File: config.mk
export PLATFORM = asap7
export DESIGN_NAME = lane_seq_ctrl
export DESIGN_NICKNAME = d
export VERILOG_FILES = /design/src/rtl/scroll_pkg.sv /design/src/rtl/lane_row_fifo.sv /design/src/rtl/lane_seq_ctrl.sv
export SDC_FILE = /design/constraint.sdc
export NUM_CORES = 1
export LEC_CHECK = 0
export BUFFER_PORTS_ARGS = -buffer_cell BUFx2_ASAP7_75t_R
export CAP_MARGIN = 5
export CORE_MARGIN = 1
export CORE_UTILIZATION = 45
export CORNER = TC
export CTS_CLUSTER_SIZE = 25
export DETAILED_ROUTE_END_ITERATION = 8
export PLACE_DENSITY = 0.62
export SYNTH_ARGS = -nofsm -noshare
export SYNTH_HDL_FRONTEND = slang
export SYNTH_SLANG_ARGS = --single-unit
export TNS_END_PERCENT = 10
File: constraint.sdc
# times in ps, capacitances in fF
create_clock -name clk -period 680 [get_ports clk]
set_input_delay 136 -clock clk [delete_from_list [all_inputs] [get_ports clk]]
set_output_delay 136 -clock clk [all_outputs]
set_load 10 [all_outputs]
File: src/rtl/scroll_pkg.sv
`default_nettype none
// +----------------------------------------------------------------------------+
// | Module      : scroll_pkg                                                   |
// | Description : Shared lane geometry, register codes and sequencer states   |
// |               for the lane sequencer in front of the scrolling core.      |
// | Revision    : 1.0  initial release                                         |
// +----------------------------------------------------------------------------+
package scroll_pkg;

  localparam int LANE_COUNT  = 8;
  localparam int LANE_WIDTH  = 2;
  localparam int ROW_WIDTH   = LANE_COUNT * LANE_WIDTH;
  localparam int CORE_ADDR_W = 14;

  // Register codes inside the scrolling core
  localparam logic [1:0] CORE_LANE = 2'd0;
  localparam logic [1:0] CORE_DVSR = 2'd1;
  localparam logic [1:0] CORE_BYPS = 2'd2;
  localparam logic [1:0] CORE_DOWN = 2'd3;

  // Register codes on the CPU side of the sequencer
  localparam logic [2:0] REG_ROW  = 3'd0;
  localparam logic [2:0] REG_DVSR = 3'd1;
  localparam logic [2:0] REG_BYPS = 3'd2;
  localparam logic [2:0] REG_DOWN = 3'd3;
  localparam logic [2:0] REG_CTRL = 3'd4;
  localparam logic [2:0] REG_STAT = 3'd5;

  // Bit positions inside the ctrl register
  localparam int CTRL_RUN_BIT   = 0;
  localparam int CTRL_FLUSH_BIT = 1;
  localparam int CTRL_CLR_BIT   = 2;

  typedef enum logic [1:0] {
    IDLE = 2'd0,
    WAIT = 2'd1,
    REQ  = 2'd2
  } seq_state_t;

  // Core bus address for a given core register code
  function automatic logic [CORE_ADDR_W-1:0] core_addr_of(input logic [1:0] code);
    return {{(CORE_ADDR_W-2){1'b0}}, code};
  endfunction

endpackage
`default_nettype wire

File: src/rtl/lane_row_fifo.sv
`default_nettype none
// +----------------------------------------------------------------------------+
// | Module      : lane_row_fifo                                                |
// | Description : Synchronous first-word-fall-through FIFO holding lane rows. |
// |               Flush empties it and beats any coincident push or pop.      |
// | Revision    : 1.0  initial release                                         |
// +----------------------------------------------------------------------------+
module lane_row_fifo #(
  parameter int DEPTH = 16,
  parameter int WIDTH = 16
) (
  input  logic                     clk,
  input  logic                     reset,
  input  logic                     push,
  input  logic                     pop,
  input  logic                     flush,
  input  logic [WIDTH-1:0]         wr_data,
  output logic [WIDTH-1:0]         rd_data,
  output logic                     full,
  output logic                     empty,
  output logic [$clog2(DEPTH):0]   count
);

  localparam int AW = $clog2(DEPTH);
  localparam logic [AW:0] FULL_COUNT = DEPTH[AW:0];

  logic [WIDTH-1:0] mem_q [DEPTH];
  logic [AW-1:0]    wr_ptr_q, wr_ptr_d;
  logic [AW-1:0]    rd_ptr_q, rd_ptr_d;
  logic [AW:0]      count_q, count_d;
  logic             do_push, do_pop;

  assign full    = (count_q == FULL_COUNT);
  assign empty   = (count_q == '0);
  assign count   = count_q;
  assign rd_data = mem_q[rd_ptr_q];

  // A pop frees a slot in the same cycle, so push+pop is legal when full
  assign do_pop  = pop && !empty && !flush;
  assign do_push = push && !flush && (!full || do_pop);

  // Next pointer and occupancy values
  always_comb begin
    wr_ptr_d = wr_ptr_q;
    rd_ptr_d = rd_ptr_q;
    count_d  = count_q;
    if (flush) begin
      wr_ptr_d = '0;
      rd_ptr_d = '0;
      count_d  = '0;
    end else begin
      if (do_push) wr_ptr_d = wr_ptr_q + AW'(1);
      if (do_pop)  rd_ptr_d = rd_ptr_q + AW'(1);
      case ({do_push, do_pop})
        2'b10:   count_d = count_q + (AW+1)'(1);
        2'b01:   count_d = count_q - (AW+1)'(1);
        default: count_d = count_q;
      endcase
    end
  end

  // Pointer and occupancy registers
  always_ff @(posedge clk or posedge reset) begin
    if (reset) begin
      wr_ptr_q <= '0;
      rd_ptr_q <= '0;
      count_q  <= '0;
    end else begin
      wr_ptr_q <= wr_ptr_d;
      rd_ptr_q <= rd_ptr_d;
      count_q  <= count_d;
    end
  end

  // Row storage; contents need no reset since occupancy gates every read
  always_ff @(posedge clk) begin
    if (do_push) mem_q[wr_ptr_q] <= wr_data;
  end

endmodule
`default_nettype wire

File: src/rtl/lane_seq_ctrl.sv
`default_nettype none
// +----------------------------------------------------------------------------+
// | Module      : lane_seq_ctrl                                                |
// | Description : Pops one lane row every DVSR frames and writes it to the    |
// |               scrolling core; forwards CPU config writes with priority.   |
// | Revision    : 1.0  initial release                                         |
// +----------------------------------------------------------------------------+
module lane_seq_ctrl #(
  parameter int FIFO_DEPTH = 16,
  parameter int DVSR_WIDTH = 8
) (
  input  logic        clk,
  input  logic        reset,
  input  logic [10:0] x,
  input  logic [10:0] y,
  input  logic        cs,
  input  logic        write,
  input  logic        read,
  input  logic [13:0] addr,
  input  logic [31:0] wr_data,
  output logic [31:0] rd_data,
  output logic        core_cs,
  output logic        core_write,
  output logic [13:0] core_addr,
  output logic [31:0] core_wr_data
);

  import scroll_pkg::*;

  localparam int CNT_W = $clog2(FIFO_DEPTH) + 1;

  // ---------------- CPU decode ----------------
  logic [2:0] code;
  logic       wr_en, row_push, ctrl_wr, flush, clr_flags;
  logic       fwd_wr;
  logic [1:0] fwd_code;
  logic       unused_addr;

  assign code        = addr[2:0];
  assign unused_addr = ^addr[13:3];
  assign wr_en       = cs & write;
  assign row_push    = wr_en && (code == REG_ROW);
  assign ctrl_wr     = wr_en && (code == REG_CTRL);
  assign flush       = ctrl_wr && wr_data[CTRL_FLUSH_BIT];
  assign clr_flags   = ctrl_wr && wr_data[CTRL_CLR_BIT];

  // Map CPU config codes onto the core register they are forwarded to
  always_comb begin
    fwd_wr   = 1'b0;
    fwd_code = CORE_LANE;
    if (wr_en) begin
      case (code)
        REG_DVSR: begin fwd_wr = 1'b1; fwd_code = CORE_DVSR; end
        REG_BYPS: begin fwd_wr = 1'b1; fwd_code = CORE_BYPS; end
        REG_DOWN: begin fwd_wr = 1'b1; fwd_code = CORE_DOWN; end
        default:  ;
      endcase
    end
  end

  // ---------------- Registers ----------------
  seq_state_t            state_q, state_d;
  logic                  run_q, run_d;
  logic [DVSR_WIDTH-1:0] dvsr_q, dvsr_d;
  logic [DVSR_WIDTH-1:0] frame_cnt_q, frame_cnt_d;
  logic                  origin_q, origin_d;
  logic [ROW_WIDTH-1:0]  row_q, row_d;
  logic                  overflow_q, overflow_d;
  logic                  underrun_q, underrun_d;
  logic                  core_cs_q, core_cs_d;
  logic                  core_write_q, core_write_d;
  logic [13:0]           core_addr_q, core_addr_d;
  logic [31:0]           core_wr_data_q, core_wr_data_d;

  assign run_d  = ctrl_wr ? wr_data[CTRL_RUN_BIT] : run_q;
  assign dvsr_d = (wr_en && (code == REG_DVSR)) ? wr_data[DVSR_WIDTH-1:0] : dvsr_q;

  // ---------------- Row FIFO ----------------
  logic                 fifo_pop, fifo_full, fifo_empty;
  logic [CNT_W-1:0]     fifo_count;
  logic [ROW_WIDTH-1:0] fifo_rd_data;

  lane_row_fifo #(
    .DEPTH (FIFO_DEPTH),
    .WIDTH (ROW_WIDTH)
  ) u_fifo (
    .clk     (clk),
    .reset   (reset),
    .push    (row_push),
    .pop     (fifo_pop),
    .flush   (flush),
    .wr_data (wr_data[ROW_WIDTH-1:0]),
    .rd_data (fifo_rd_data),
    .full    (fifo_full),
    .empty   (fifo_empty),
    .count   (fifo_count)
  );

  // ---------------- Frame tick and divider ----------------
  logic                  at_origin, tick, advance;
  logic [DVSR_WIDTH-1:0] dvsr_limit;

  assign at_origin  = (x == '0) && (y == '0);
  assign origin_d   = at_origin;
  assign tick       = at_origin && !origin_q;
  assign dvsr_limit = (dvsr_q == '0) ? '0 : dvsr_q - DVSR_WIDTH'(1);

  // Count frame ticks while running; >= keeps a shrunk divider from overrunning
  always_comb begin
    frame_cnt_d = frame_cnt_q;
    advance     = 1'b0;
    if (!run_q) begin
      frame_cnt_d = '0;
    end else if (tick) begin
      if (frame_cnt_q >= dvsr_limit) begin
        advance     = 1'b1;
        frame_cnt_d = '0;
      end else begin
        frame_cnt_d = frame_cnt_q + DVSR_WIDTH'(1);
      end
    end
  end

  // ---------------- Sequencer and core bus arbitration ----------------
  logic underrun_set, overflow_set, grant;

  // Next sequencer state and core bus; a forward always wins the bus
  always_comb begin
    state_d        = state_q;
    row_d          = row_q;
    fifo_pop       = 1'b0;
    underrun_set   = 1'b0;
    grant          = 1'b0;
    core_cs_d      = 1'b0;
    core_write_d   = 1'b0;
    core_addr_d    = '0;
    core_wr_data_d = '0;

    if (fwd_wr) begin
      core_cs_d      = 1'b1;
      core_write_d   = 1'b1;
      core_addr_d    = core_addr_of(fwd_code);
      core_wr_data_d = wr_data;
    end else if (run_q && (state_q == REQ)) begin
      grant          = 1'b1;
      core_cs_d      = 1'b1;
      core_write_d   = 1'b1;
      core_addr_d    = core_addr_of(CORE_LANE);
      core_wr_data_d = {{(32-ROW_WIDTH){1'b0}}, row_q};
    end

    if (!run_q) begin
      state_d = IDLE;
    end else begin
      case (state_q)
        IDLE: state_d = WAIT;
        WAIT: begin
          if (advance) begin
            fifo_pop     = !fifo_empty;
            row_d        = fifo_empty ? '0 : fifo_rd_data;
            underrun_set = fifo_empty;
            state_d      = REQ;
          end
        end
        REQ:     if (grant) state_d = WAIT;
        default: state_d = IDLE;
      endcase
    end
  end

  // Sticky flags: a set in the same cycle as a clear survives
  assign overflow_set = row_push && fifo_full && !fifo_pop && !flush;
  assign overflow_d   = (overflow_q && !clr_flags) || overflow_set;
  assign underrun_d   = (underrun_q && !clr_flags) || underrun_set;

  // State, configuration, flags and the registered core bus
  always_ff @(posedge clk or posedge reset) begin
    if (reset) begin
      state_q        <= IDLE;
      run_q          <= 1'b0;
      dvsr_q         <= '0;
      frame_cnt_q    <= '0;
      origin_q       <= 1'b0;
      row_q          <= '0;
      overflow_q     <= 1'b0;
      underrun_q     <= 1'b0;
      core_cs_q      <= 1'b0;
      core_write_q   <= 1'b0;
      core_addr_q    <= '0;
      core_wr_data_q <= '0;
    end else begin
      state_q        <= state_d;
      run_q          <= run_d;
      dvsr_q         <= dvsr_d;
      frame_cnt_q    <= frame_cnt_d;
      origin_q       <= origin_d;
      row_q          <= row_d;
      overflow_q     <= overflow_d;
      underrun_q     <= underrun_d;
      core_cs_q      <= core_cs_d;
      core_write_q   <= core_write_d;
      core_addr_q    <= core_addr_d;
      core_wr_data_q <= core_wr_data_d;
    end
  end

  assign core_cs      = core_cs_q;
  assign core_write   = core_write_q;
  assign core_addr    = core_addr_q;
  assign core_wr_data = core_wr_data_q;

  // ---------------- Status read ----------------
  logic [4:0]  count5;
  logic [31:0] status;

  assign count5  = 5'(fifo_count);
  assign status  = {19'd0, run_q, underrun_q, overflow_q, fifo_full, fifo_empty, 3'd0, count5};
  assign rd_data = (cs && read && (code == REG_STAT)) ? status : 32'd0;

endmodule
`default_nettype wire

==> results of run 1 <==
## through the flow
stage	std cells	hold WS (ps)	total power, mW
after floorplan	2042	53.6	1.11
after global placement	2152	54.9	1.15
after detailed placement	2152	55.1	1.15
after CTS	2188	55.1	1.58
after global routing	2188	54.2	1.62
final	2188	54.6	1.58
## registers in the layout (all words and copies together), names as in the netlist
name	cells
core_write	1
underrun_q	1
dvsr_q	8
origin_q	1
frame_cnt_q	8
overflow_q	1
core_addr	2
u_fifo.rd_ptr_q	4
core_wr_data	32
u_fifo.mem_q	256
u_fifo.count	5
row_q	16
run_q	1
u_fifo.wr_ptr_q	4
state_q	2
## cell usage in the layout (no fill, tap or decap), types with 4 or more instances in the layout
master	netlist	layout
AO32x1	4	4
TIEHIx1	1	86
NOR2x1	11	11
DFFASRHQNx1	86	86
XNOR2x2	10	10
BUFx6f	17	5
AND4x1	4	4
OA21x2	257	257
TIELOx1	1	34
BUFx2	143	108
OR4x1	17	17
INVx1	200	197
AOI21x1	7	7
NAND2x1	326	326
OR5x1	5	5
OAI21x1	29	29
BUFx16f	0	17
OR3x1	69	69
AO21x1	131	131
BUFx3	24	11
AO21x2	8	8
OR2x2	7	7
AND2x2	67	67
AND3x1	116	116
BUFx4f	0	4
OA211x2	103	103
DFFHQNx1	256	256
## layer usage
layer,routed length (um),GRT usage,share of wire
M2,2210,0.241,0.42
M3,2460,0.191,0.47
M4,438,0.0150,0.084
M5,114,0.0163,0.022
M6,0,0,0
M7,0,0,0
## power by group through the flow
stage / Sequential (mW) / Combinational [mW] / Clock [mW]
floorplan: 0.717 / 0.397 / 0
global placement: 0.733 / 0.414 / 0
detailed placement: 0.733 / 0.417 / 0
CTS: 0.716 / 0.419 / 0.446
global route: 0.719 / 0.439 / 0.462
finish: 0.715 / 0.420 / 0.441
## critical path: cells and delay by family (launching register included)
kind / cells / cell delay [ps]
AO/OA/AOI/OAI: 5 / 207
AND/OR/NAND/NOR: 4 / 187
flip-flops: 1 / 85
## final cells by class
type	count	area, um^2	area share
timing repair buffer	124	9.70	0.0373
multi-input combinational	1194	116	0.444
clock buffer	28	6.94	0.0267
tie	120	5.25	0.0202
sequential	342	107	0.412
clock inverter	8	1.52	0.00583
tap	172	5.02	0.0193
inverter	200	8.81	0.0339
## path summary, 6_finish.rpt
kind,from,endpoint,slack [ps]
min in group asynchronous,reset,u_fifo.count[1]$_DFFE_PP0P_,80
max in group asynchronous,reset,row_q[12]$_DFFE_PP0P_,470
setup / recovery,u_fifo.count[1]$_DFFE_PP0P_,u_fifo.mem_q[6][14]$_DFFE_PP_,148
hold / removal,u_fifo.mem_q[0][0]$_DFFE_PP_,u_fifo.mem_q[0][0]$_DFFE_PP_,55
hold reg to reg,u_fifo.mem_q[0][0]$_DFFE_PP_,u_fifo.mem_q[0][0]$_DFFE_PP_,55
setup reg to reg,u_fifo.count[1]$_DFFE_PP0P_,u_fifo.mem_q[6][14]$_DFFE_PP_,148
## cell families (layout without fill, tap and decap cells)
| kind of cell | count (synthesis) | in the layout | synth area share |
|---|---|---|---|
| other | 2 | 120 | 0.000354 |
| AND/OR/NAND/NOR | 630 | 630 | 0.227 |
| flip-flops | 342 | 342 | 0.434 |
| adder cells (fa/ha/maj) | 5 | 5 | 0.00325 |
| AO/OA/AOI/OAI | 546 | 546 | 0.229 |
| buffers and inverters | 386 | 360 | 0.0971 |
| XOR/XNOR | 13 | 13 | 0.00845 |
==> results.py, run 1 <==
metrics = {
    "detailed_routing": {
        "drt_pass1_iterations": 4,
        "wire_per_inst_um": 2.39,
        "viasPerCell": 7.58,
        "wirelength_um": 5230,
        "drtIter0Drc": 330,
        "ant_nets": 0,
        "num_vias": 16600,
        "drc": 0,
    },
    "setup_path": {
        "crit_path_max_incr_delay_ps": 85,
        "startpoint_type": "register",
        "cp-end-kind": "register",
        "critPathMaxFanout": 32,
        "required_ps": 756,
        "path_class": "reg2reg",
        "worstPathCellList": "AND5x1, OR4x1, OR4x1, AO211x2, OA31x2, AO21x2, AO21x2, NAND2x1, OA21x2",
        "arrival_ps": 608,
        "slowest_stage": "DFFASRHQNx1",
        "worstRegToRegCells": 9,
    },
    "synth": {
        "yosysMostFrequentCell": "NAND2x1",
        "synth_ff_type": "DFFHQNx1",
        "yosys.area.top_type": "DFFHQNx1",
        "ys_ff_latch": 342,
        "synthCells": 1924,
        "synthTopCellsByArea": "DFFHQNx1 30%, DFFASRHQNx1 13%, NAND2x1 12%",
        "synth_seq_area_share": 0.434,
        "synth_top_cell_area_share": 0.302,
        "syn_avg_cell_area_um2": 0.128,
        "synth_common_cells": "326 x NAND2x1, 257 x OA21x2, 256 x DFFHQNx1",
        "syn-cell-area_um2": 247,
        "async_reset_ff_frac": 0.251,
        "yosys_warnings": 1,
        "yosysUniqueCellTypes": 38,
    },
    "run_status": {
        "status": "complete, no violations",
    },
    "clock_network": {
        "cts_hold_buf": 0,
        "cts_resized": 0,
        "cts_setup_buffers": 0,
        "root_buffer": "BUFx8",
        "numCtsBuffers": 20,
        "cts.sinks": 342,
        "htreeDepth": 1,
        "cts_max_path_buffers": 3,
        "clkTransAtPathRegs_ps": 20,
        "insertion_delay_ps": 96,
        "cts_tree": "done",
    },
    "flow_run": {
        "max_cap_viol_count": 0,
    },
    "floorplanning": {
        "die_area_um2": 646,
        "die_w_um": 25.4,
        "rows": 86,
        "start_util": 0.455,
        "io-pin-count": 153,
        "die_y_um": 25.4,
        "fp.coreArea_um2": 543,
    },
    "sta": {
        "layout_setup_ws_ps": 148,
        "rsz0062_at_grt": "no",
        "fin_crit_sh": 0.782,
        "hold_viol_final": 0,
        "fin_crit_ps": 532,
        "worst_pin_slew_ps": 314,
        "finalSetupTns_ps": 0,
        "fin_skew_ps": 11.9,
        "drv_slew": 0,
        "max_clock_freq_mhz": 1880,
        "setup_viol": 0,
        "maxSlewHeadroom": 0.0174,
    },
    "power_and_ir_drop": {
        "clock_power_share": 0.280,
        "power_leakage_nw": 235,
        "switchingPower_mw": 0.499,
        "p_sw_frac": 0.317,
        "power.internal_mw": 1.08,
        "power.density_mw_per_mm2": 6060,
        "p_seq_frac": 0.454,
        "comb_power_share": 0.267,
        "vdd_drop_max_mv": 2.73,
    },
    "global_route": {
        "overflow": 0,
        "grt_usage": 0.0952,
        "grt_pass1_wl_um": 7940,
        "grt_max_degree": 126,
        "grt_pass1_vias": 14800,
    },
    "place": {
        "port-buffer-count": 107,
        "pre_cts_ws_ps": 90.8,
        "globalplace.congestion": 0.554,
        "placed_cell_area_um2": 252,
        "detailed_place_hpwl_um": 3230,
    },
    "final_layout": {
        "final_area_um2": 260,
        "nNetsFinal": 2077,
        "finish.utilization": 0.479,
        "area_growth_pct": 5.33,
        "n_antenna_cell": 0,
        "drive_gt1_frac": 0.313,
        "fillCellCount": 2779,
    },
    "min_path": {
        "whs_path_depth": 1,
        "min_path_type": "reg2reg",
    },
}
No activity file was read; power rests on OpenSTA's default activity.
==> run 2, diff against run 1 <==
--- a/config.mk
+++ b/config.mk
@@ -5,6 +5,7 @@
 export SDC_FILE = /design/constraint.sdc
 export NUM_CORES = 1
 export LEC_CHECK = 0
+export ABC_AREA = 1
 export BUFFER_PORTS_ARGS = -buffer_cell BUFx2_ASAP7_75t_R
 export CAP_MARGIN = 5
 export CORE_MARGIN = 1
==> constraint.sdc (replaced) <==
# times in ps, capacitances in fF
create_clock -name clk -period 530 [get_ports clk]
set_input_delay 106 -clock clk [delete_from_list [all_inputs] [get_ports clk]]
set_output_delay 106 -clock clk [all_outputs]
set_load 10 [all_outputs]
==> run 2 against run 1 <==
Net effect:
- the flow now finishes with violations (setup timing)
- maximum frequency grew 0.17%
- critical path type unchanged
- clock power grew 35%
- synthesized area grew 7.3%
- largest cell class unchanged
- global-route usage rose by 1.3 points
- combinational power rose by 69%
- critical endpoint is now u_fifo.count[4]$_DFFE_PP0P_
- total power up 47%
==> results.py, run 2 <==
metrics = {
    "detailed_routing": {
        "num_vias": 18800,
        "viasPerCell": 7.96,
        "wire_per_inst_um": 2.70,
        "drc": 0,
        "drt_pass1_iterations": 4,
        "wirelength_um": 6380,
        "ant_nets": 0,
        "drtIter0Drc": 491,
    },
    "synth": {
        "yosysMostFrequentCell": "AO21x1",
        "async_reset_ff_frac": 0.251,
        "syn_avg_cell_area_um2": 0.128,
        "synthTopCellsByArea": "DFFHQNx1 28%, DFFASRHQNx1 12%, OAI21x1 12%",
        "yosys_warnings": 1,
        "synth_top_cell_area_share": 0.282,
        "syn-cell-area_um2": 265,
        "synth_seq_area_share": 0.405,
        "ys_ff_latch": 342,
        "yosysUniqueCellTypes": 40,
        "synth_ff_type": "DFFHQNx1",
        "yosys.area.top_type": "DFFHQNx1",
        "synth_common_cells": "303 x AO21x1, 272 x OAI21x1, 256 x DFFHQNx1",
        "synthCells": 2069,
    },
    "final_layout": {
        "n_antenna_cell": 0,
        "largest_register_ff_count": 256,
        "layoutNonFillerInstCount": 2366,
        "area_growth_pct": 7.18,
        "drive_gt1_frac": 0.155,
        "final_cell_mix": "303 x AO21x1, 272 x OAI21x1, 256 x DFFHQNx1, 246 x INVx1, 213 x NAND2x1",
        "fillCellCount": 2924,
        "nNetsFinal": 2249,
        "layout_commonest_cell": "AO21x1",
        "largest-register": "u_fifo.mem_q",
    },
    "sta": {
        "drv_slew": 0,
        "max_clock_freq_mhz": 1880,
        "fin_skew_ps": 11.3,
        "rsz0062_at_grt": "yes",
        "layout_setup_ws_ps": -0.667,
        "maxSlewHeadroom": 0.285,
        "fin_crit_sh": 1.00,
        "worst_pin_slew_ps": 229,
        "setup_viol": 1,
        "hold_viol_final": 0,
        "fin_crit_ps": 531,
    },
    "floorplanning": {
        "fp.coreArea_um2": 581,
        "die_area_um2": 689,
        "rows": 89,
        "io-pin-count": 153,
        "start_util": 0.456,
        "die_y_um": 26.3,
        "die_w_um": 26.3,
    },
    "clock_network": {
        "cts_max_path_buffers": 3,
        "cts.sinks": 342,
        "cts_tree": "done",
        "root_buffer": "BUFx8",
        "numCtsBuffers": 20,
        "cts_hold_buf": 0,
        "htreeDepth": 1,
        "clkTransAtPathRegs_ps": 23,
        "insertion_delay_ps": 94,
    },
    "global_route": {
        "overflow": 0,
        "grt_usage": 0.108,
        "m3_usage": 0.227,
        "grt_max_degree": 84,
        "grt_pass1_vias": 16700,
        "use_m2": 0.263,
        "m4_usage": 0.0182,
        "grt_pass1_wl_um": 9550,
        "grt-busiest-layer": "M2",
    },
    "power_and_ir_drop": {
        "power_leakage_nw": 252,
        "power.total_mw": 2.31,
        "power.density_mw_per_mm2": 8140,
        "vdd_drop_max_mv": 3.05,
    },
    "flow_run": {
        "max_cap_viol_count": 0,
    },
    "place": {
        "port-buffer-count": 107,
        "dp_cells": 2317,
        "pre_cts_ws_ps": -21.3,
        "detailed_place_hpwl_um": 3880,
        "globalplace.congestion": 0.572,
    },
    "run_status": {
        "status": "finished, violations left",
        "violations": "setup timing",
    },
    "min_path": {
        "min_path_type": "in2reg",
    },
    "setup_path": {
        "required_ps": 602,
        "path_class": "reg2reg",
        "arrival_ps": 603,
        "critPathMaxFanout": 6,
        "cp-end-kind": "register",
        "startpoint_type": "register",
    },
}
run 2: changes by cell type after synthesis, sizes merged, moves of 18 or more:
cell,change
AND2,-48
AND3,-61
AO21,+164
AO221,+30
BUF,+30
INV,+55
NAND2,-109
NAND3,+53
NOR2,+32
OA21,-255
OA211,-39
OAI21,+243
OR3,-18
OR4,+77
run 2: area by class of cell:
cell class              instances  area (um^2)  area share
inverters                     255         11.3      0.0400
tie cells                     120         5.25      0.0185
multi-input cells            1254          130       0.458
flip-flops and latches        342          107       0.378
clock buffers                  32         7.95      0.0280
well taps                     178         5.19      0.0183
repair buffers                181         16.3      0.0576
clock inverters                 4        0.423     0.00149
run 2: logic make-up after synthesis:
group / Yosys count / synth area share
compound gates: 696 / 0.277
other cells: 2 / 0.000330
xor+xnor: 11 / 0.00672
buf+inv: 471 / 0.105
flops: 342 / 0.405
simple gates: 544 / 0.204
fa+ha+maj: 3 / 0.00204
run 2: path summary, 6_finish.rpt:
| check | start | depth (start not counted) | slack (ps) | to |
|---|---|---|---|---|
| max | dvsr_q[2]$_DFFE_PP0P_ | 21 | -0.7 | u_fifo.count[4]$_DFFE_PP0P_ |
| min | wr_data[18] | 2 | 29 | core_wr_data[18]$_DFF_PP0_ |
| max reg2reg | dvsr_q[2]$_DFFE_PP0P_ | 21 | -0.7 | u_fifo.count[4]$_DFFE_PP0P_ |
| min reg2reg | row_q[0]$_DFFE_PP0P_ | 1 | 56 | row_q[0]$_DFFE_PP0P_ |
| max in group asynchronous | reset | 3 | 357 | frame_cnt_q[1]$_DFFE_PP0P_ |
| min in group asynchronous | reset | 2 | 35 | core_wr_data[30]$_DFF_PP0_ |
run 2: critical path, stage by stage (launching register included):
cell	delay, ps
DFFASRHQNx1	65
NAND2x1	27
NOR2x2	31
BUFx3	28
XOR2x2	33
NAND3x1	10
NAND2x1	19
NOR3x1	21
NAND2x1	22
AOI21x1	22
NAND3x2	24
NOR2x2	17
AND2x4	24
INVx3	9
FAx1	26
INVx1	22
AND3x1	28
INVx1	11
NAND3x1	15
NAND3x1	16
AND2x2	26
NOR2x1	10
run 2: where the power goes:
group          internal, mW  switching, mW  leakage (nW)
Combinational         0.256          0.453           170
Sequential            0.930         0.0782          70.0
Clock                 0.314          0.280          12.7
Total                  1.50          0.812           252
run 2: layer usage:
layer,routed length [um],vias to the layer above
M1,-,7024
M2,2460,10600
M3,3180,1165
M4,641,88
M5,104,0
M6,0,0
M7,0,-
run 2: per-stage QoR:
stage | setup TNS, ps | instance area, um^2 | hold slack [ps] | utilization
2_1_floorplan | -495 | 270 | 54.8 | -
3_3_place_gp | -1139 | 273 | 56.4 | 0.470
3_5_place_dp | -1514 | 273 | 56.9 | 0.470
4_1_cts | 0 | 283 | 24.4 | 0.486
5_1_grt | -1338 | 284 | 23.7 | 0.488
6_report | -0.667 | 284 | 29.1 | 0.488
run 2: repair_timing:
action | CTS | global route
pin swaps | 5 | 5
resized for setup | 7 | 15
setup buffers | 7 | 5
setup endpoints to repair | 114 | 151
cloned | 0 | 1
